The PDK used here is IHP SG13G2 with a modified .lib file: the timing, capacitance and power values were changed, while the .lef, .gds and wire RC files are unchanged. All results below are for the modified .lib, and differ from what the original PDK gives.

## src/rtl/alu_seq_accumulator_if.sv

```systemverilog
// Request/result bundle between the register file, the sequential ALU and writeback.
// The master drives operands and opcode; the slave (the ALU) returns accumulator and flags.
interface alu_seq_accumulator_if #(
    parameter int WIDTH = 16
);
    logic             iValid;
    logic             oReady;
    logic [2:0]       iOpcode;
    logic             iUseAcc;
    logic [WIDTH-1:0] iA;
    logic [WIDTH-1:0] iB;
    logic [WIDTH-1:0] oAccumulator;
    logic             oValid;
    logic             oCarry;
    logic             oZero;
    logic             oNegative;
    logic             oOverflow;

    modport master (
        output iValid, iOpcode, iUseAcc, iA, iB,
        input  oReady, oAccumulator, oValid, oCarry, oZero, oNegative, oOverflow
    );

    modport slave (
        input  iValid, iOpcode, iUseAcc, iA, iB,
        output oReady, oAccumulator, oValid, oCarry, oZero, oNegative, oOverflow
    );
endinterface

```

## src/rtl/alu_seq_accumulator.sv

```systemverilog
// Sequential ALU with registered accumulator and flags; single-cycle logic/add/sub
// plus a WIDTH-cycle shift-add multiply.
module alu_seq_accumulator #(
    parameter int               WIDTH     = 16,
    parameter logic [WIDTH-1:0] RESET_ACC = '0
) (
    input  logic                 iClock,
    input  logic                 iReset,
    alu_seq_accumulator_if.slave bus
);
    // state  | meaning
    // IDLE   | ready; single-cycle ops complete at the accepting edge
    // MUL    | shift-add multiply in progress, one multiplier bit per edge
    typedef enum logic {S_IDLE, S_MUL} state_t;

    localparam int CW = $clog2(WIDTH + 1);

    localparam logic [2:0] OP_AND  = 3'b000;
    localparam logic [2:0] OP_OR   = 3'b001;
    localparam logic [2:0] OP_XOR  = 3'b010;
    localparam logic [2:0] OP_NOT  = 3'b011;
    localparam logic [2:0] OP_PASS = 3'b100;
    localparam logic [2:0] OP_ADD  = 3'b101;
    localparam logic [2:0] OP_SUB  = 3'b110;
    localparam logic [2:0] OP_MUL  = 3'b111;

    state_t             r_state;
    logic [WIDTH-1:0]   r_acc;
    logic               r_carry;
    logic               r_zero;
    logic               r_neg;
    logic               r_ovf;
    logic               r_valid;
    logic               r_ready;
    logic [WIDTH-1:0]   r_mul_a;
    logic [2*WIDTH-1:0] r_prod;
    logic [CW-1:0]      r_cnt;

    logic [WIDTH-1:0]   w_a;
    logic [WIDTH-1:0]   w_b;
    logic [WIDTH:0]     w_add;
    logic [WIDTH:0]     w_sub;
    logic [WIDTH-1:0]   w_res;
    logic               w_carry;
    logic               w_ovf;
    logic [WIDTH:0]     w_mul_sum;
    logic [2*WIDTH-1:0] w_mul_next;

    always_comb begin
        w_a     = bus.iUseAcc ? r_acc : bus.iA;
        w_b     = bus.iB;
        w_add   = {1'b0, w_a} + {1'b0, w_b};
        w_sub   = {1'b0, w_a} - {1'b0, w_b};
        w_res   = '0;
        w_carry = 1'b0;
        w_ovf   = 1'b0;
        case (bus.iOpcode)
            OP_AND:  w_res = w_a & w_b;
            OP_OR:   w_res = w_a | w_b;
            OP_XOR:  w_res = w_a ^ w_b;
            OP_NOT:  w_res = ~w_a;
            OP_PASS: w_res = w_b;
            OP_ADD: begin
                w_res   = w_add[WIDTH-1:0];
                w_carry = w_add[WIDTH];
                w_ovf   = (w_a[WIDTH-1] == w_b[WIDTH-1]) && (w_res[WIDTH-1] != w_a[WIDTH-1]);
            end
            OP_SUB: begin
                w_res   = w_sub[WIDTH-1:0];
                w_carry = w_sub[WIDTH];
                w_ovf   = (w_a[WIDTH-1] != w_b[WIDTH-1]) && (w_res[WIDTH-1] != w_a[WIDTH-1]);
            end
            default: w_res = '0;
        endcase
    end

    // Multiplier sits in the low half of r_prod and is consumed LSB-first as the
    // partial product shifts in from the top.
    always_comb begin
        w_mul_sum  = {1'b0, r_prod[2*WIDTH-1:WIDTH]} + (r_prod[0] ? {1'b0, r_mul_a} : '0);
        w_mul_next = {w_mul_sum, r_prod[WIDTH-1:1]};
    end

    always_ff @(posedge iClock or posedge iReset) begin
        if (iReset) begin
            r_state <= S_IDLE;
            r_acc   <= RESET_ACC;
            r_carry <= 1'b0;
            r_zero  <= 1'b0;
            r_neg   <= 1'b0;
            r_ovf   <= 1'b0;
            r_valid <= 1'b0;
            r_ready <= 1'b1;
            r_mul_a <= '0;
            r_prod  <= '0;
            r_cnt   <= '0;
        end else begin
            r_valid <= 1'b0;
            case (r_state)
                S_IDLE: begin
                    if (bus.iValid) begin
                        if (bus.iOpcode == OP_MUL) begin
                            r_mul_a <= w_a;
                            r_prod  <= {{WIDTH{1'b0}}, w_b};
                            r_cnt   <= CW'(WIDTH);
                            r_state <= S_MUL;
                            r_ready <= 1'b0;
                        end else begin
                            r_acc   <= w_res;
                            r_carry <= w_carry;
                            r_ovf   <= w_ovf;
                            r_zero  <= (w_res == '0);
                            r_neg   <= w_res[WIDTH-1];
                            r_valid <= 1'b1;
                        end
                    end
                end
                S_MUL: begin
                    r_prod <= w_mul_next;
                    r_cnt  <= r_cnt - CW'(1);
                    if (r_cnt == CW'(1)) begin
                        r_acc   <= w_mul_next[WIDTH-1:0];
                        r_carry <= |w_mul_next[2*WIDTH-1:WIDTH];
                        r_ovf   <= 1'b0;
                        r_zero  <= (w_mul_next[WIDTH-1:0] == '0);
                        r_neg   <= w_mul_next[WIDTH-1];
                        r_valid <= 1'b1;
                        r_state <= S_IDLE;
                        r_ready <= 1'b1;
                    end
                end
                default: begin
                    r_state <= S_IDLE;
                    r_ready <= 1'b1;
                end
            endcase
        end
    end

    assign bus.oAccumulator = r_acc;
    assign bus.oCarry       = r_carry;
    assign bus.oZero        = r_zero;
    assign bus.oNegative    = r_neg;
    assign bus.oOverflow    = r_ovf;
    assign bus.oValid       = r_valid;
    assign bus.oReady       = r_ready;
endmodule
```

## src/flat_wrapper.sv

```systemverilog
// flat-port wrapper written by rule: the top's interface ports become plain ports
module alu_seq_accumulator_flat 
#(
    parameter int               WIDTH     = 16,
    parameter logic [WIDTH-1:0] RESET_ACC = '0
)
  (iClock, iReset, bus_iValid, bus_iOpcode, bus_iUseAcc, bus_iA, bus_iB, bus_oReady, bus_oAccumulator, bus_oValid, bus_oCarry, bus_oZero, bus_oNegative, bus_oOverflow);
  alu_seq_accumulator_if #(.WIDTH(WIDTH)) bus_i ();
  input  logic iClock;
  input  logic iReset;
  input wire logic [$bits(bus_i.iValid)-1:0] bus_iValid;
  input wire logic [$bits(bus_i.iOpcode)-1:0] bus_iOpcode;
  input wire logic [$bits(bus_i.iUseAcc)-1:0] bus_iUseAcc;
  input wire logic [$bits(bus_i.iA)-1:0] bus_iA;
  input wire logic [$bits(bus_i.iB)-1:0] bus_iB;
  output wire logic [$bits(bus_i.oReady)-1:0] bus_oReady;
  output wire logic [$bits(bus_i.oAccumulator)-1:0] bus_oAccumulator;
  output wire logic [$bits(bus_i.oValid)-1:0] bus_oValid;
  output wire logic [$bits(bus_i.oCarry)-1:0] bus_oCarry;
  output wire logic [$bits(bus_i.oZero)-1:0] bus_oZero;
  output wire logic [$bits(bus_i.oNegative)-1:0] bus_oNegative;
  output wire logic [$bits(bus_i.oOverflow)-1:0] bus_oOverflow;
  assign bus_i.iValid = bus_iValid;
  assign bus_i.iOpcode = bus_iOpcode;
  assign bus_i.iUseAcc = bus_iUseAcc;
  assign bus_i.iA = bus_iA;
  assign bus_i.iB = bus_iB;
  assign bus_oReady = bus_i.oReady;
  assign bus_oAccumulator = bus_i.oAccumulator;
  assign bus_oValid = bus_i.oValid;
  assign bus_oCarry = bus_i.oCarry;
  assign bus_oZero = bus_i.oZero;
  assign bus_oNegative = bus_i.oNegative;
  assign bus_oOverflow = bus_i.oOverflow;
  alu_seq_accumulator #(.WIDTH(WIDTH), .RESET_ACC(RESET_ACC)) u_core (.iClock(iClock), .iReset(iReset), .bus(bus_i));
endmodule
```

## config.mk

```make
export PLATFORM = ihp-sg13g2
export DESIGN_NAME = alu_seq_accumulator_flat
export DESIGN_NICKNAME = d
export VERILOG_FILES = /design/src/rtl/alu_seq_accumulator_if.sv /design/src/rtl/alu_seq_accumulator.sv /design/src/flat_wrapper.sv
export SDC_FILE = /design/constraint.sdc
export NUM_CORES = 1
export LEC_CHECK = 0
export ABC_AREA = 1
export BUFFER_PORTS_ARGS = -buffer_cell sg13g2_buf_4
export CORE_ASPECT_RATIO = 0.7
export CORE_MARGIN = 24
export CORE_UTILIZATION = 30
export CTS_BUF_LIST = sg13g2_buf_8
export DETAILED_ROUTE_END_ITERATION = 6
export LIB_FILES = /design/modified/sg13g2_stdcell_typ_1p20V_25C.lib
export SYNTH_ARGS = -nofsm -noshare
export SYNTH_HDL_FRONTEND = slang
export SYNTH_SLANG_ARGS = --single-unit
```

## constraint.sdc

```tcl
create_clock -name iClock -period 4.6 [get_ports iClock]
set_clock_uncertainty 0.2 [all_clocks]
set_input_delay 0.23 -clock iClock [delete_from_list [all_inputs] [get_ports iClock]]
set_output_delay 0.23 -clock iClock [all_outputs]
set_load 0.01 [all_outputs]
```

## ihp-sg13g2_excerpts/config.mk

```make
# Some lines of ihp-sg13g2/config.mk
# A value set with ?= is a default, which the design's own settings replace.
export DONT_USE_CELLS += \
sg13g2_lgcp_1 \
sg13g2_sighold \
sg13g2_slgcp_1 \
sg13g2_dfrbp_2
export CORE_MARGIN ?= 17.5
export PLACE_DENSITY ?= 0.65
export MIN_ROUTING_LAYER    ?= Metal2
export MAX_ROUTING_LAYER    ?= Metal5
```

## ihp-sg13g2_excerpts/tech.lef

```lef
# Some lines of ihp-sg13g2/lef/sg13g2_tech.lef
LAYER Metal2
  TYPE ROUTING ;
  DIRECTION VERTICAL ;
  PITCH 0.48 ;
  WIDTH 0.20 ;
END Metal2
LAYER Metal3
  TYPE ROUTING ;
  DIRECTION HORIZONTAL ;
  PITCH 0.42 ;
  WIDTH 0.20 ;
END Metal3
LAYER Metal4
  TYPE ROUTING ;
  DIRECTION VERTICAL ;
  PITCH 0.48 ;
  WIDTH 0.20 ;
END Metal4
LAYER Metal5
  TYPE ROUTING ;
  DIRECTION HORIZONTAL ;
  PITCH 0.42 ;
  WIDTH 0.20 ;
END Metal5
# Some lines of ihp-sg13g2/lef/sg13g2_stdcell.lef
SITE CoreSite
  CLASS CORE ;
  SIZE 0.48 BY 3.78 ;
END CoreSite
```

## ihp-sg13g2_excerpts/setRC.tcl

```tcl
# Some lines of ihp-sg13g2/setRC.tcl
# Resistance in kohm and capacitance in pF, per um of wire. Final timing uses extracted values instead.
set_layer_rc -layer Metal2 -resistance 2.53519E-03 -capacitance 1.69121E-04
set_layer_rc -layer Metal3 -resistance 1.54329E-03 -capacitance 1.82832E-04
set_layer_rc -layer Metal4 -resistance 6.31424E-04 -capacitance 1.66454E-04
set_layer_rc -layer Metal5 -resistance 6.84051E-04 -capacitance 8.57431E-05
set_wire_rc -signal -resistance 2.07259E-03 -capacitance 1.73072E-04
set_wire_rc -clock -resistance 2.48603E-03 -capacitance 1.44812E-04
```

## ihp-sg13g2_excerpts/modified/cells.lib

```liberty
/* Modified .lib (not the original IHP SG13G2 values) */
/* An excerpt, not the whole library; the values are the modified ones that the flow read. Cells:
   for some kinds of gate, the type with the most total area after synthesis (run 1). It also covers
   part of the worst setup path after synthesis (run 1). Some of that path's arcs have their delay
   table, with only the index points near the path's slews and loads. Where several tables fit an
   arc's edges, the slowest sets its delay; tables that set no delay on this path are left out. The
   other tables are samples, cut to their first index points. Other cells, attributes and tables are
   omitted. */
/* /design/modified/sg13g2_stdcell_typ_1p20V_25C.lib (modified) */
library (sg13g2_stdcell_typ_1p20V_25C) {
  delay_model : table_lookup;
  capacitive_load_unit (1,pf);
  leakage_power_unit : "1pW";
  time_unit : "1ns";
  voltage_unit : "1V";
  input_threshold_pct_fall : 50;
  input_threshold_pct_rise : 50;
  nom_voltage : 1.2;
  output_threshold_pct_fall : 50;
  output_threshold_pct_rise : 50;
  slew_lower_threshold_pct_fall : 20;
  slew_lower_threshold_pct_rise : 20;
  slew_upper_threshold_pct_fall : 80;
  slew_upper_threshold_pct_rise : 80;
  power_lut_template (POWER_7x7ds1) {
    variable_1 : input_transition_time;
    variable_2 : total_output_net_capacitance;
  }
  lu_table_template (TIMING_DELAY_7x7ds1) {
    variable_1 : input_net_transition;
    variable_2 : total_output_net_capacitance;
  }
  power_lut_template (passive_POWER_7x1ds1) {
    variable_1 : input_transition_time;
  }
  cell (sg13g2_a21oi_1) {
    area : 9.072;
    cell_leakage_power : 44.646;
    pin (Y) {
      direction : "output";
      function : "!((A1*A2)+B1)";
      timing () {
        related_pin : "A1";
        timing_sense : negative_unate;
        timing_type : combinational;
        cell_rise (TIMING_DELAY_7x7ds1) {
          index_1 ("0.0186, 0.0966, 0.174");
          index_2 ("0.001, 0.0234");
          values ( \
            "0.0670816, 0.255545", \
            "0.103886, 0.301962", \
            "0.124033, 0.340986" \
          );
        }
      }
    }
    pin (A1) {
      direction : "input";
      capacitance : 0.00295364;
    }
    pin (A2) {
      direction : "input";
      capacitance : 0.0029885;
    }
    pin (B1) {
      direction : "input";
      capacitance : 0.00282072;
    }
  }
  cell (sg13g2_and2_1) {
    area : 9.072;
    cell_leakage_power : 74.3094;
    pin (X) {
      direction : "output";
      function : "(A*B)";
      timing () {
        related_pin : "A";
        timing_sense : positive_unate;
        timing_type : combinational;
        cell_rise (TIMING_DELAY_7x7ds1) {
          index_1 ("0.0186, 0.0966, 0.174");
          index_2 ("0.001, 0.0234");
          values ( \
            "0.120661, 0.245849", \
            "0.179247, 0.306206", \
            "0.217692, 0.346155" \
          );
        }
      }
    }
    pin (A) {
      direction : "input";
      capacitance : 0.00259341;
    }
    pin (B) {
      direction : "input";
      capacitance : 0.00258684;
    }
  }
  cell (sg13g2_buf_1) {
    area : 7.2576;
    cell_leakage_power : 52.9522;
    pin (X) {
      direction : "output";
      function : "A";
      timing () {
        related_pin : "A";
        timing_sense : positive_unate;
        timing_type : combinational;
        cell_rise (TIMING_DELAY_7x7ds1) {
          index_1 ("0.0186, 0.0966, 0.174");
          index_2 ("0.001, 0.0234");
          values ( \
            "0.056659, 0.131459", \
            "0.0945907, 0.17012", \
            "0.118318, 0.194688" \
          );
        }
      }
    }
    pin (A) {
      direction : "input";
      capacitance : 0.0024671;
    }
  }
  cell (sg13g2_dfrbpq_1) {
    area : 48.9888;
    cell_leakage_power : 311.415;
    pin (Q) {
      direction : "output";
      function : "IQ";
      timing () {
        related_pin : "CLK";
        timing_sense : non_unate;
        timing_type : rising_edge;
        cell_rise (TIMING_DELAY_7x7ds1) {
          index_1 ("0.0186, 0.0966");
          index_2 ("0.001, 0.0234");
          values ( \
            "0.209458, 0.296885", \
            "0.259803, 0.348001" \
          );
        }
      }
    }
    pin (CLK) {
      direction : "input";
      capacitance : 0.00326822;
      internal_power () {
        rise_power (passive_POWER_7x1ds1) {
          index_1 ("0.0186, 0.0966");
          values ( \
            "0.00961072, 0.00927463" \
          );
        }
      }
    }
    pin (D) {
      direction : "input";
      capacitance : 0.00167515;
    }
    pin (RESET_B) {
      direction : "input";
      capacitance : 0.00600226;
    }
    ff (IQ,IQN) {
      clear : "RESET_B'";
      clocked_on : "CLK";
      next_state : "D";
    }
  }
  cell (sg13g2_inv_1) {
    area : 5.4432;
    cell_leakage_power : 51.6626;
    pin (Y) {
      direction : "output";
      function : "!(A)";
      timing () {
        related_pin : "A";
        timing_sense : negative_unate;
        timing_type : combinational;
        cell_fall (TIMING_DELAY_7x7ds1) {
          index_1 ("0.0186, 0.0966, 0.174");
          index_2 ("0.001, 0.0234");
          values ( \
            "0.0250536, 0.0909067", \
            "0.0500021, 0.148491", \
            "0.0635126, 0.191388" \
          );
        }
      }
    }
    pin (A) {
      direction : "input";
      capacitance : 0.00358431;
    }
  }
  cell (sg13g2_mux2_1) {
    area : 18.144;
    cell_leakage_power : 160.12;
    pin (X) {
      direction : "output";
      function : "(!S*A0)+(S*A1)";
      timing () {
        related_pin : "A0";
        timing_sense : positive_unate;
        timing_type : combinational;
        cell_rise (TIMING_DELAY_7x7ds1) {
          index_1 ("0.0186, 0.0966");
          index_2 ("0.001, 0.0234, 0.039");
          values ( \
            "0.125975, 0.238582, 0.309363", \
            "0.182603, 0.295741, 0.366676" \
          );
        }
      }
    }
    pin (A0) {
      direction : "input";
      capacitance : 0.00266933;
    }
    pin (A1) {
      direction : "input";
      capacitance : 0.00276923;
    }
    pin (S) {
      direction : "input";
      capacitance : 0.0048483;
    }
  }
  cell (sg13g2_nand2_1) {
    area : 7.2576;
    cell_leakage_power : 44.6851;
    pin (Y) {
      direction : "output";
      function : "!(A*B)";
      internal_power () {
        related_pin : "B";
        rise_power (POWER_7x7ds1) {
          index_1 ("0.0186, 0.0966");
          index_2 ("0.001, 0.0234");
          values ( \
            "0.00143861, 0.00154742", \
            "0.00132611, 0.00144703" \
          );
        }
      }
    }
    pin (A) {
      direction : "input";
      capacitance : 0.00294365;
    }
    pin (B) {
      direction : "input";
      capacitance : 0.00303768;
    }
  }
  cell (sg13g2_nand2b_2) {
    area : 14.5152;
    pin (Y) {
      direction : "output";
      function : "!(!A_N*B)";
      timing () {
        related_pin : "B";
        timing_sense : negative_unate;
        timing_type : combinational;
        cell_rise (TIMING_DELAY_7x7ds1) {
          index_1 ("0.0966, 0.174, 0.3294");
          index_2 ("0.001, 0.0468");
          values ( \
            "0.0572261, 0.191263", \
            "0.0704886, 0.240948", \
            "0.0862945, 0.318381" \
          );
        }
      }
    }
    pin (A_N) {
      direction : "input";
      capacitance : 0.00224367;
    }
    pin (B) {
      direction : "input";
      capacitance : 0.00572797;
    }
  }
  cell (sg13g2_nor2_1) {
    area : 7.2576;
    cell_leakage_power : 37.3156;
    pin (Y) {
      direction : "output";
      function : "!(A+B)";
      timing () {
        related_pin : "A";
        timing_sense : negative_unate;
        timing_type : combinational;
        cell_rise (TIMING_DELAY_7x7ds1) {
          index_1 ("0.0186, 0.0966, 0.174");
          index_2 ("0.001, 0.0234, 0.039");
          values ( \
            "0.0755062, 0.311251, 0.472853", \
            "0.118099, 0.367272, 0.529418", \
            "0.141242, 0.416153, 0.580367" \
          );
        }
      }
    }
    pin (A) {
      direction : "input";
      capacitance : 0.00386166;
    }
    pin (B) {
      direction : "input";
      capacitance : 0.00370721;
    }
  }
  cell (sg13g2_o21ai_1) {
    area : 9.072;
    cell_leakage_power : 60.7872;
    pin (Y) {
      direction : "output";
      function : "!((A1+A2)*B1)";
      timing () {
        related_pin : "B1";
        timing_sense : negative_unate;
        timing_type : combinational;
        when : "(!A1 * A2)";
        cell_rise (TIMING_DELAY_7x7ds1) {
          index_1 ("0.0186, 0.0966");
          index_2 ("0.001, 0.0234, 0.039");
          values ( \
            "0.0322399, 0.127751, 0.192066", \
            "0.0614902, 0.181125, 0.246838" \
          );
        }
      }
      internal_power () {
        related_pin : "B1";
        rise_power (POWER_7x7ds1) {
          index_1 ("0.0186, 0.0966, 0.174");
          index_2 ("0.001, 0.0234, 0.039");
          values ( \
            "0.00119104, 0.00155222, 0.00154686", \
            "0.00108318, 0.00138622, 0.00141363", \
            "0.00118746, 0.00128449, 0.00138039" \
          );
        }
      }
    }
    pin (A1) {
      direction : "input";
      capacitance : 0.00431558;
    }
    pin (A2) {
      direction : "input";
      capacitance : 0.00427597;
    }
    pin (B1) {
      direction : "input";
      capacitance : 0.00410833;
    }
  }
  cell (sg13g2_or4_1) {
    area : 14.5152;
    cell_leakage_power : 76.9476;
    pin (X) {
      direction : "output";
      function : "(A+B+C+D)";
      timing () {
        related_pin : "A";
        timing_sense : positive_unate;
        timing_type : combinational;
        cell_rise (TIMING_DELAY_7x7ds1) {
          index_1 ("0.0186, 0.0966");
          index_2 ("0.001, 0.0234");
          values ( \
            "0.074305, 0.15091", \
            "0.121693, 0.19813" \
          );
        }
      }
    }
    pin (A) {
      direction : "input";
      capacitance : 0.00287251;
    }
    pin (B) {
      direction : "input";
      capacitance : 0.00277184;
    }
    pin (C) {
      direction : "input";
      capacitance : 0.00273547;
    }
    pin (D) {
      direction : "input";
      capacitance : 0.00264434;
    }
  }
  cell (sg13g2_xnor2_1) {
    area : 14.5152;
    cell_leakage_power : 93.4882;
    pin (Y) {
      direction : "output";
      function : "!(A^B)";
      timing () {
        related_pin : "B";
        timing_sense : non_unate;
        timing_type : combinational;
        cell_rise (TIMING_DELAY_7x7ds1) {
          index_1 ("0.0186, 0.0966, 0.174");
          index_2 ("0.001, 0.0234, 0.039");
          values ( \
            "0.0711814, 0.272117, 0.408052", \
            "0.113913, 0.326497, 0.462869", \
            "0.140713, 0.37825, 0.516086" \
          );
        }
      }
    }
    pin (A) {
      direction : "input";
      capacitance : 0.00685858;
    }
    pin (B) {
      direction : "input";
      capacitance : 0.00620774;
    }
  }
}
```

Results with the modified .lib:
The excerpt's cells in the synthesized netlist (run 1)
- cells by type (library cell ; count ; total area (um2)):
    dfrbpq_1 ; 75 ; 3674.2
    nand2_1 ; 208 ; 1509.6
    o21ai_1 ; 81 ; 734.8
    inv_1 ; 121 ; 658.6
    a21oi_1 ; 56 ; 508.0
    nor2_1 ; 39 ; 283.0
    buf_1 ; 22 ; 159.7
    xnor2_1 ; 9 ; 130.6
    mux2_1 ; 3 ; 54.4
    nand2b_2 ; 2 ; 29.0
    and2_1 ; 2 ; 18.1
    or4_1 ; 1 ; 14.5
    other types (22) ; 290 ; 3131.2
    total ; 909 ; 10905.9

Worst setup path after synthesis (run 1), arc by arc
OpenSTA, ideal clock, no wires.
- kind: reg2reg
- launch clock arrival: 0.0000 ns
- arc by arc (library cell ; arc ; edge in and out ; input transition (ns) ; load (pF) ; cell delay (ns)):
    dfrbpq_1 ; CLK to Q ; rise to rise ; 0.0000 ; 0.0184 ; 0.2651
    nand2_2 ; B to Y ; rise to fall ; 0.1123 ; 0.0102 ; 0.1236
    xnor2_1 ; B to Y ; fall to rise ; 0.0767 ; 0.0094 ; 0.1820
    nand2b_1 ; B to Y ; rise to fall ; 0.1719 ; 0.0040 ; 0.1354
    o21ai_1 ; B1 to Y ; fall to rise ; 0.0811 ; 0.0094 ; 0.0985
    nand2_1 ; A to Y ; rise to fall ; 0.1636 ; 0.0056 ; 0.1351
    nand2_2 ; A to Y ; fall to rise ; 0.1019 ; 0.0092 ; 0.0830
    nand2_1 ; A to Y ; rise to fall ; 0.0821 ; 0.0056 ; 0.1053
    nand2_2 ; A to Y ; fall to rise ; 0.0956 ; 0.0092 ; 0.0813
    nand2_1 ; A to Y ; rise to fall ; 0.0812 ; 0.0056 ; 0.1048
    nand2_2 ; A to Y ; fall to rise ; 0.0956 ; 0.0122 ; 0.0898
    nand2_2 ; A to Y ; rise to fall ; 0.0895 ; 0.0058 ; 0.0877
    [... 5 more ...] ; n/a ; n/a ; n/a ; n/a ; n/a
    nand2_2 ; A to Y ; rise to fall ; 0.0961 ; 0.0102 ; 0.1079
    o21ai_1 ; A2 to Y ; fall to rise ; 0.0821 ; 0.0126 ; 0.2048
    nand2b_1 ; B to Y ; rise to fall ; 0.2004 ; 0.0056 ; 0.1558
    nand2b_2 ; B to Y ; fall to rise ; 0.0993 ; 0.0089 ; 0.0811
    nand2_2 ; A to Y ; rise to fall ; 0.0644 ; 0.0085 ; 0.0866
    nand2_2 ; A to Y ; fall to rise ; 0.0674 ; 0.0060 ; 0.0604
    nand3_1 ; A to Y ; rise to fall ; 0.0805 ; 0.0089 ; 0.1705
    nand2b_1 ; B to Y ; fall to rise ; 0.1544 ; 0.0030 ; 0.1055
    nand2_1 ; A to Y ; rise to fall ; 0.0782 ; 0.0070 ; 0.1130
    nand3_1 ; C to Y ; fall to rise ; 0.0904 ; 0.0036 ; 0.1012
    inv_1 ; A to Y ; rise to fall ; 0.0719 ; 0.0040 ; 0.0540
    o21ai_1 ; A2 to Y ; fall to rise ; 0.0367 ; 0.0017 ; 0.0861
- arrival time: 3.3790 ns
- required time: 4.2234 ns
- path slack: 0.8444 ns

Results with the modified .lib:
==> results of run 1 <==
-- how the worst max path moves through the flow --
stage | end | slack (ns) | from | cells past startpoint
after global routing | u_core.bus.oZero$_DFFE_PP0P_ | -0.004 | u_core.bus.oAccumulator[3]$_DFFE_PP0P_ | 25
after floorplan | u_core.bus.oCarry$_DFFE_PP0P_ | 0.84 | u_core.r_prod[0]$_DFFE_PP0P_ | 28
after CTS | u_core.bus.oCarry$_DFFE_PP0P_ | 0.26 | u_core.r_prod[0]$_DFFE_PP0P_ | 26
after global placement | u_core.bus.oZero$_DFFE_PP0P_ | 0.37 | bus_iOpcode[0] | 21
final | u_core.bus.oZero$_DFFE_PP0P_ | 0.37 | u_core.bus.oAccumulator[3]$_DFFE_PP0P_ | 22
after detailed placement | u_core.bus.oCarry$_DFFE_PP0P_ | 0.25 | u_core.r_prod[0]$_DFFE_PP0P_ | 26
-- synth_stat cells, types with 3 or more instances --
| library cell | instances |
|---|---|
| nand2_1 | 208 |
| inv_1 | 121 |
| nand3_1 | 98 |
| o21ai_1 | 81 |
| dfrbpq_1 | 75 |
| nand2_2 | 60 |
| a21oi_1 | 56 |
| nor2_1 | 39 |
| nand2b_1 | 25 |
| buf_1 | 22 |
| a21oi_2 | 20 |
| a21o_1 | 13 |
| a22oi_1 | 11 |
| nand4_1 | 11 |
| xnor2_1 | 9 |
| a221oi_1 | 7 |
| nor2b_1 | 7 |
| inv_2 | 6 |
| nand3b_1 | 6 |
| nor4_1 | 6 |
| buf_2 | 3 |
| mux2_1 | 3 |
| nor2_2 | 3 |
| nor3_1 | 3 |
| xor2_1 | 3 |
-- metal layers --
layer | global-route usage [%] | vias to the layer above
Metal3 | 12.4 | 167
Metal2 | 12.4 | 2780
Metal1 | - | 3264
Metal4 | 0 | 9
Metal5 | 0 | -
-- worst max-delay path, delay by kind of cell, from the launching register on --
family	cells	cell delay, ns
AND/OR/NAND/NOR	17	3.05
flip-flops	1	0.28
buffers and inverters	3	0.28
AO/OA/AOI/OAI	2	0.26
-- power groups by stage --
stage	clock [mW]	combinational [mW]	sequential, mW
2_1_floorplan	0	0.771	1.27
3_3_place_gp	0	1.15	1.30
3_5_place_dp	0	1.16	1.31
4_1_cts	0.533	1.17	1.30
5_1_grt	0.564	1.33	1.32
6_report	0.528	1.18	1.29
-- cell families after synthesis --
logic type	after synthesis	synth area share, %
xor gates and xnor gates	12	1.60
AOI/OAI and AO/OA	188	17.6
and+or+nand+nor	473	37.0
DFF	75	33.7
muxes	3	0.499
buffers and inverters	158	9.65
-- sequential cells by signal (all words and copies together), names as in the netlist --
| register | count |
|---|---|
| u_core.r_prod | 32 |
| u_core.bus.oZero | 1 |
| u_core.bus.oNegative | 1 |
| u_core.bus.oAccumulator | 15 |
| u_core.r_state | 1 |
| u_core.r_cnt | 5 |
| u_core.r_mul_a | 16 |
| u_core.bus.oCarry | 1 |
| u_core.bus.oOverflow | 1 |
| u_core.bus.oValid | 1 |
| u_core.bus.oReady | 1 |
-- through the flow --
| stage | power [mW] | cell area, um2 | std cells | util [%] |
|---|---|---|---|---|
| 2_1_floorplan | 2.04 | 10900 | 909 | - |
| 3_3_place_gp | 2.45 | 11900 | 997 | 33.6 |
| 3_5_place_dp | 2.47 | 11900 | 997 | 33.6 |
| 4_1_cts | 3.00 | 12300 | 1019 | 34.8 |
| 5_1_grt | 3.22 | 12400 | 1028 | 35.1 |
| 6_report | 3.01 | 12400 | 1028 | 35.1 |
-- area by class of cell --
class	instances	area [um2]	share of cell area, %
multi-input cells	676	6200	50.1
flip-flops and latches	75	3680	29.7
repair buffers	127	1360	11.0
inverters	128	713	5.76
clock buffers	17	401	3.24
clock inverters	5	27.2	0.220
-- timing repair --
action	CTS	global route
hold buffers	0	0
endpoints found under the setup margin	0	5
gates resized for setup	0	7
setup buffers	0	9
==> key figures, run 1 <==
Routing
  – Final ANT Viol Nets: 0
  – Via density: 6.05
  – DRC violations left: 0
  – Initial DRC count: 209
  – Number of iterations in the first detailed-routing pass: 4
  – Routed wire length: 26.6 mm
  – Metal4 Wirelength: 780 um
  – Length of routed wiring on Metal2: 11.4 mm
  – WL/cell: 25.9 um
  – Vias post-DR: 6220
  – Top sig layer: Metal5
  – DR WL Metal3: 14.4 mm

STA
  – F_max: 236 MHz
  – Total Neg Setup Slack: 0 ns
  – Relative slew slack: 79.9%
  – Hold Fails Final Rpt: 0
  – Min Clock Period, post-route: 4.23 ns
  – Max-fanout violation count: 1
  – Actual slew at the worst max-slew pin: 0.504 ns
  – Setup violations, final: 0
  – Final Max Tran Viols: 0
  – Period utilization: 92.0%
  – Post-route setup slack: 0.369 ns
  – Fin Hold WS: 0.0514 ns

Worst setup path
  – Reg-to-Reg End: u_core.bus.oZero$_DFFE_PP0P_
  – CP Cell Sequence: nand2_2, inv_1, a21oi_2, nor2_2, inv_2, nand2_1, inv_1, nand3_1, nand3_1, nand4_1, nor4_1, nand2b_1, nor2_1, nand2_1, nand2b_1, nor2_1, nand3_1, nor2_2, nand2_2, nor2_2, nand2_2, a21oi_2
  – Critical R2R Launch: u_core.bus.oAccumulator[3]$_DFFE_PP0P_
  – CP endpoint kind: register
  – Worst EP required: 4.50 ns
  – FF-to-FF path depth: 22
  – CP max stage delay: 0.48 ns
  – Setup Crit Path Kind: reg -> reg
  – Critical Path Start Type: register
  – CP Max Fanout: 5
  – Reg2Reg Setup Slack: 0.37 ns
  – Crit path max-delay cell type: nor4_1
  – Crit path arrival time: 4.13 ns

Floorplanning
  – Die X: 276 um
  – Die area: 57300 um2
  – Core Rows: 41
  – Die H: 208 um
  – I/O pin count: 61
  – Core footprint: 35300 um2
  – # Taps: 0
  – Starting density of the core: 30.9%

Global routing
  – First-pass GRT wire length: 41.3 mm
  – Antenna violations before repair: 0
  – Total gr overflow: 0
  – Gr usage total: 6.22%
  – Number of global-route vias before repair: 6502
  – Largest net degree at the start of global routing: 17

Power
  – Int Pwr: 1.88 mW
  – Sw Ratio: 37.3%
  – Power Dens Cells: 243 nW/um2
  – VDD IR max: 0.00494 V
  – Sequential Power Share: 43.1%
  – Clk pwr share: 17.6%
  – NetSw: 1.12 mW
  – Pleak: 1080 nW
  – Combinational share of power: 39.4%

Status
  – Status: finished, violations left
  – Failing checks: max-fanout violations

Synth
  – Post-synth top area share: 33.7%
  – Register bit total from synthesis: 75
  – Sequential fraction of the synthesis area: 33.7%
  – Syn nets: 948
  – Top cells by area, synth: dfrbpq_1 (34%), nand2_1 (14%), nand3_1 (8.2%), o21ai_1 (6.7%), inv_1 (6.0%)
  – Cells after Synth: 909
  – Synth warn: 1
  – Netlist cell types: 34
  – Mapped Area: 10900 um2
  – Top_reg_cell synth: dfrbpq_1
  – Synth area leader: dfrbpq_1
  – Syn avg cell area: 12.0 um2

Clock network
  – Clk root buf: buf_8
  – CTS max path bufs: 2
  – Num Clock Sinks: 75
  – Num CTS Buffers: 17
  – Worst-Skew Late Latency: 0.27 ns
  – TritonCTS clock tree: built
  – CTS clk-pin slew, worst paths: 0.04 ns
  – H-tree depth: 4

Min path
  – Worst min-delay path startpoint: bus_iB[14]
  – HP Class: in -> reg
  – WHS Path Cells: 3
  – Worst min-delay path endpoint: u_core.r_prod[14]$_DFFE_PP0P_

Placement
  – Dpl hpwl: 22.4 mm
  – Pre-CTS setup slack: 0.251 ns
  – GP Congestion: 0.555
  – PortBufs: 60

Finish
  – Highest-count cells in the layout ignoring fill and taps: nand2_1 (204), inv_1 (126), nand3_1 (98)
  – Diode count: 0
  – Nets: 1064
  – P&R area growth vs syn: 13.5%
  – Fill cell count: 2363
  – Most common cell after layout, fill and taps aside: nand2_1
  – Fraction of layout cells with a size suffix above 1: 17.1%

Flow run
  – Max cap viols: 0
No activity file was read; power rests on OpenSTA's default activity.
==> run 2: changes to the inputs <==
--- a/config.mk
+++ b/config.mk
@@ -11,8 +11,10 @@
 export CORE_MARGIN = 24
 export CORE_UTILIZATION = 30
 export CTS_BUF_LIST = sg13g2_buf_8
+export CTS_CLUSTER_SIZE = 8
 export DETAILED_ROUTE_END_ITERATION = 6
 export LIB_FILES = /design/modified/sg13g2_stdcell_typ_1p20V_25C.lib
+export PLACE_DENSITY = 0.54
 export SYNTH_ARGS = -nofsm -noshare
 export SYNTH_HDL_FRONTEND = slang
 export SYNTH_SLANG_ARGS = --single-unit
==> constraint.sdc (replaced) <==
create_clock -name iClock -period 4.85 [get_ports iClock]
set_clock_uncertainty 0.2 [all_clocks]
set_input_delay 0.2425 -clock iClock [delete_from_list [all_inputs] [get_ports iClock]]
set_output_delay 0.2425 -clock iClock [all_outputs]
set_load 0.01 [all_outputs]
Results with the modified .lib:
==> run 2 against run 1 <==
Against the previous run:
- the run still ends with max-fanout violations unresolved
- wire length grew 2.4%
- critical endpoint is now u_core.bus.oCarry$_DFFE_PP0P_
- global-route usage up 0.12 points
- non-clock buffer count fell by 12
- sequential share of layout area grew 0.25 points
- hold slack improved by 0.011 ns
- utilization down 0.31 points
- die area stayed put
- critical path depth rose by 6
- sequential power is 5% lower
- highest routed layer is now Metal4
- register-to-register slack better by 0.16 ns
- maximum frequency fell by 2.1%
==> key figures, run 2 (same netlist as run 1, synthesis figures left out) <==
Flow run
  – Max cap viols: 0

Status
  – Failing checks: max-fanout violations
  – Status: finished, violations left

Finish
  – Most common cell after layout, fill and taps aside: nand2_1
  – P&R area growth vs syn: 12.5%
  – Highest-count cells in the layout ignoring fill and taps: nand2_1 (208), inv_1 (126), nand3_1 (98)
  – Cell area after layout: 12300 um2
  – Diode count: 0
  – Largest Register: u_core.r_prod
  – Max reg flops: 32
  – Fraction of layout cells with a size suffix above 1: 16.7%
  – Nets: 1052
  – Final core utilization: 34.8%
  – Fin cells: 1016

Placement
  – GP Congestion: 0.522
  – Placed cell area: 11800 um2
  – PortBufs: 60
  – Placed cell count: 993
  – Dpl hpwl: 22.6 mm

Routing
  – DRC violations left: 0
  – Initial DRC count: 270
  – Routed wire length: 27.3 mm
  – WL/cell: 26.8 um
  – Vias post-DR: 6098
  – Number of iterations in the first detailed-routing pass: 4
  – Final ANT Viol Nets: 0
  – Via density: 6.00

Floorplanning
  – I/O pin count: 61
  – Core footprint: 35300 um2
  – # Taps: 0
  – Die H: 208 um
  – Core Rows: 41
  – Starting density of the core: 30.9%
  – Die X: 276 um
  – Die area: 57300 um2

Clock network
  – CTS clk-pin slew, worst paths: 0.04 ns
  – Post-CTS Setup Inserts: 0
  – Num Clock Sinks: 75
  – TritonCTS clock tree: built
  – CTS max path bufs: 2
  – H-tree depth: 4
  – Num CTS Buffers: 17
  – Clk root buf: buf_8
  – Post-cts repair resize count: 0
  – Worst-Skew Late Latency: 0.27 ns
  – Hold Buf Count CTS: 0

STA
  – Total Neg Setup Slack: 0 ns
  – Setup violations, final: 0
  – F_max: 231 MHz
  – Relative slew slack: 78.7%
  – Max-fanout violation count: 1
  – Hold Fails Final Rpt: 0
  – RSZ-0062 raised after global routing: no
  – Final Max Tran Viols: 0
  – Actual slew at the worst max-slew pin: 0.533 ns
  – Period utilization: 89.1%
  – Min Clock Period, post-route: 4.32 ns

Global routing
  – Gr usage total: 6.34%
  – Total gr overflow: 0
  – Number of global-route vias before repair: 6441
  – Largest net degree at the start of global routing: 17
  – First-pass GRT wire length: 41.7 mm
  – Antenna violations before repair: 0

Worst setup path
  – CP endpoint kind: register
  – Crit path max-delay cell type: dfrbpq_1
  – Setup Crit Path Kind: reg -> reg
  – Most common cell on crit path: nand2_2
  – CP max stage delay: 0.34 ns
  – Worst EP required: 4.76 ns
  – CP Max Fanout: 6
  – Critical Path Start Type: register
  – Crit path arrival time: 4.23 ns

Min path
  – HP Class: in -> reg

Power
  – Tot Pwr: 2.84 mW
  – Pleak: 1070 nW
  – VDD IR max: 0.00554 V
  – Power Dens Cells: 231 nW/um2
==> run 2: changes by cell type in the layout (fill, tap and decap cells not counted), sizes merged <==
| cell | delta |
|---|---|
| buf | -12 |
==> run 2: power by group <==
| part | switching, mW | internal [mW] | total (mW) |
|---|---|---|---|
| sequential | 0.152 | 1.08 | 1.23 |
| combinational | 0.719 | 0.388 | 1.11 |
| clock | 0.191 | 0.312 | 0.504 |
==> run 2: cell type report <==
class,count,area (um2)
Sequential cell,75,3670
Timing Repair Buffer,115,1270
Clock buffer,17,401
Inverter,128,713
Fill cell,2414,23000
Clock inverter,5,27.2
Multi-Input combinational cell,676,6180
==> run 2: critical path, delay by kind of cell (launching register included) <==
family	cells	cell delay, ns
AND/OR/NAND/NOR	21	2.60
AO/OA/AOI/OAI	4	0.57
flip-flops	1	0.34
buffers and inverters	2	0.23
XOR/XNOR	1	0.21
==> run 2: path summary, 6_finish.rpt <==
| path | startpoint | endpoint | slack (ns) | depth (start not counted) |
|---|---|---|---|---|
| worst max-delay path | u_core.r_prod[0]$_DFFE_PP0P_ | u_core.bus.oCarry$_DFFE_PP0P_ | 0.53 | 28 |
| worst min-delay path | bus_iB[14] | u_core.r_prod[14]$_DFFE_PP0P_ | 0.06 | 3 |
| worst max register to register | u_core.r_prod[0]$_DFFE_PP0P_ | u_core.bus.oCarry$_DFFE_PP0P_ | 0.53 | 28 |
| worst min register to register | u_core.r_cnt[4]$_DFFE_PP0P_ | u_core.r_cnt[4]$_DFFE_PP0P_ | 0.23 | 2 |
| max in group asynchronous | iReset | u_core.r_mul_a[7]$_DFFE_PP0P_ | 3.26 | 5 |
| min in group asynchronous | iReset | u_core.r_prod[29]$_DFFE_PP0P_ | 0.19 | 2 |
==> run 2: routing by layer <==
layer / vias to the layer above / part of all wire, % / wire length (um) / GRT usage (%)
Metal4: 0 / 2.2 / 587 / 0.0536
Metal1: 3235 / - / - / -
Metal5: - / 0 / 0 / 0
Metal3: 86 / 53 / 14600 / 12.4
Metal2: 2777 / 44 / 12100 / 12.9
==> run 2: metrics by stage <==
stage	hold slack, ns	setup slack, ns
2_1_floorplan	0.181	1.09
3_3_place_gp	0.213	0.529
3_5_place_dp	0.218	0.425
4_1_cts	0.0414	0.480
5_1_grt	0.0413	0.0426
6_report	0.0629	0.528
==> run 3: changes to the inputs <==
--- a/config.mk
+++ b/config.mk
@@ -11,10 +11,11 @@
 export CORE_MARGIN = 24
 export CORE_UTILIZATION = 30
 export CTS_BUF_LIST = sg13g2_buf_8
+export CTS_CLUSTER_DIAMETER = 50
 export CTS_CLUSTER_SIZE = 8
 export DETAILED_ROUTE_END_ITERATION = 6
 export LIB_FILES = /design/modified/sg13g2_stdcell_typ_1p20V_25C.lib
-export PLACE_DENSITY = 0.54
+export PLACE_DENSITY = 0.46
 export SYNTH_ARGS = -nofsm -noshare
 export SYNTH_HDL_FRONTEND = slang
 export SYNTH_SLANG_ARGS = --single-unit
Results with the modified .lib:
==> run 3 against run 2 <==
Against the previous run:
- the flow still finishes with violations (max-fanout violations)
- critical path depth fell by 1
- total power rose by 0.33%
- final area increased by 0.24%
- hold slack worse by 0.0056 ns
==> key figures, run 3 (same netlist as run 1, synthesis figures left out) <==
Status
  – Status: finished, violations left
  – Failing checks: max-fanout violations

Worst setup path
  – Reg-to-Reg End: u_core.bus.oCarry$_DFFE_PP0P_
  – Reg2Reg Setup Slack: 0.51 ns
  – Worst EP required: 4.74 ns
  – CP max stage delay: 0.32 ns
  – CP Max Fanout: 8
  – CP endpoint kind: register
  – Setup Crit Path Kind: reg -> reg
  – Crit path arrival time: 4.23 ns
  – Critical Path Start Type: register
  – FF-to-FF path depth: 27
  – Crit path max-delay cell type: nor2b_1
  – Most common cell on crit path: nand2_2
  – Critical R2R Launch: u_core.r_prod[0]$_DFFE_PP0P_

Floorplanning
  – Die X: 276 um
  – I/O pin count: 61
  – Core footprint: 35300 um2
  – # Taps: 0
  – Core Rows: 41
  – Starting density of the core: 30.9%
  – Die area: 57300 um2
  – Die H: 208 um

Power
  – Tot Pwr: 2.85 mW
  – Power Dens Cells: 232 nW/um2
  – Clk pwr share: 17.7%
  – Pleak: 1070 nW
  – Sequential Power Share: 43.0%
  – NetSw: 1.07 mW
  – Combinational share of power: 39.3%
  – VDD IR max: 0.00610 V
  – Int Pwr: 1.78 mW
  – Sw Ratio: 37.5%

Finish
  – Largest Register: u_core.r_prod
  – Fin cells: 1020
  – Final core utilization: 34.9%
  – Max reg flops: 32
  – Fill cell count: 2446
  – Nets: 1056
  – Highest-count cells in the layout ignoring fill and taps: nand2_1 (208), inv_1 (126), nand3_1 (98)
  – Diode count: 0
  – P&R area growth vs syn: 12.7%
  – Fraction of layout cells with a size suffix above 1: 16.7%
  – Most common cell after layout, fill and taps aside: nand2_1
  – Cell area after layout: 12300 um2

Routing
  – Via density: 6.05
  – Vias post-DR: 6170
  – Final ANT Viol Nets: 0
  – Routed wire length: 27.9 mm
  – Number of iterations in the first detailed-routing pass: 4
  – Initial DRC count: 282
  – DRC violations left: 0
  – WL/cell: 27.4 um

STA
  – Min Clock Period, post-route: 4.34 ns
  – Relative slew slack: 73.1%
  – RSZ-0062 raised after global routing: no
  – Fin Hold WS: 0.0573 ns
  – Final Max Tran Viols: 0
  – Post-route setup slack: 0.506 ns
  – F_max: 230 MHz
  – Max-fanout violation count: 1
  – Actual slew at the worst max-slew pin: 0.674 ns
  – Total Neg Setup Slack: 0 ns
  – Setup violations, final: 0
  – Period utilization: 89.6%
  – Hold Fails Final Rpt: 0

Placement
  – Dpl hpwl: 23.4 mm
  – Placed cell count: 997
  – GP Congestion: 0.534
  – PortBufs: 60
  – Placed cell area: 11900 um2
  – Pre-CTS setup slack: 0.417 ns

Min path
  – WHS Path Cells: 3
  – Worst min-delay path endpoint: u_core.r_prod[14]$_DFFE_PP0P_
  – HP Class: in -> reg
  – Worst min-delay path startpoint: bus_iB[14]

Global routing
  – Number of global-route vias before repair: 6609
  – Total gr overflow: 0
  – Antenna violations before repair: 0
  – Largest net degree at the start of global routing: 17
  – First-pass GRT wire length: 42.6 mm
  – Gr usage total: 6.49%

Clock network
  – CTS clk-pin slew, worst paths: 0.04 ns
  – H-tree depth: 4
  – CTS max path bufs: 2
  – Num Clock Sinks: 75
  – Num CTS Buffers: 17
  – Clk root buf: buf_8
  – TritonCTS clock tree: built
  – Worst-Skew Late Latency: 0.27 ns

Flow run
  – Max cap viols: 0
-- run 3: changes by cell type in the layout (fill, tap and decap cells not counted), sizes merged --
cell and delta:
buf +4
-- run 3: worst max path at each step --
stage                                            start                       endpoint  slack [ns]  cells past startpoint
after floorplan           u_core.r_prod[0]$_DFFE_PP0P_  u_core.bus.oCarry$_DFFE_PP0P_        1.09                     28
after global placement    u_core.r_prod[0]$_DFFE_PP0P_  u_core.bus.oCarry$_DFFE_PP0P_        0.48                     26
after detailed placement  u_core.r_prod[0]$_DFFE_PP0P_  u_core.bus.oCarry$_DFFE_PP0P_        0.42                     28
after CTS                 u_core.r_prod[0]$_DFFE_PP0P_  u_core.bus.oCarry$_DFFE_PP0P_        0.41                     28
after global routing      u_core.r_prod[0]$_DFFE_PP0P_  u_core.bus.oCarry$_DFFE_PP0P_        0.03                     28
final                     u_core.r_prod[0]$_DFFE_PP0P_  u_core.bus.oCarry$_DFFE_PP0P_        0.51                     27
-- run 3: worst max-delay path, delay by kind of cell (launching register included) --
family	cells	cell delay (ns)
AOI/OAI and AO/OA	2	0.34
DFF	1	0.30
buffers and inverters	2	0.22
and+or+nand+nor	23	3.08
-- run 3: layout make-up --
| type | instances | area (um2) | area share [%] |
|---|---|---|---|
| sequential | 75 | 3680 | 29.9 |
| inverter | 128 | 713 | 5.80 |
| clock inverter | 5 | 27.2 | 0.221 |
| timing repair buffer | 119 | 1300 | 10.6 |
| clock buffer | 17 | 401 | 3.26 |
| multi-input combinational | 676 | 6180 | 50.3 |
-- run 3: layer usage --
metal | global-route usage (%) | wire [um] | up-vias
Metal3 | 12.8 | 15200 | 61
Metal2 | 13.1 | 12300 | 2865
Metal5 | 0 | 0 | -
Metal1 | - | - | 3244
Metal4 | 0 | 445 | 0
-- run 3: power groups by stage --
| stage | clock network (mW) | registers (mW) | logic, mW |
|---|---|---|---|
| floorplan | 0 | 1.20 | 0.731 |
| global placement | 0 | 1.24 | 1.13 |
| detailed placement | 0 | 1.24 | 1.12 |
| CTS | 0.512 | 1.23 | 1.13 |
| global route | 0.537 | 1.25 | 1.27 |
| finish | 0.505 | 1.22 | 1.12 |
-- run 3: timing repair --
action	4_1_cts	5_1_grt
setup buffers	0	1
endpoints found under the setup margin	0	1
hold buffers	0	0
resized for setup	0	1
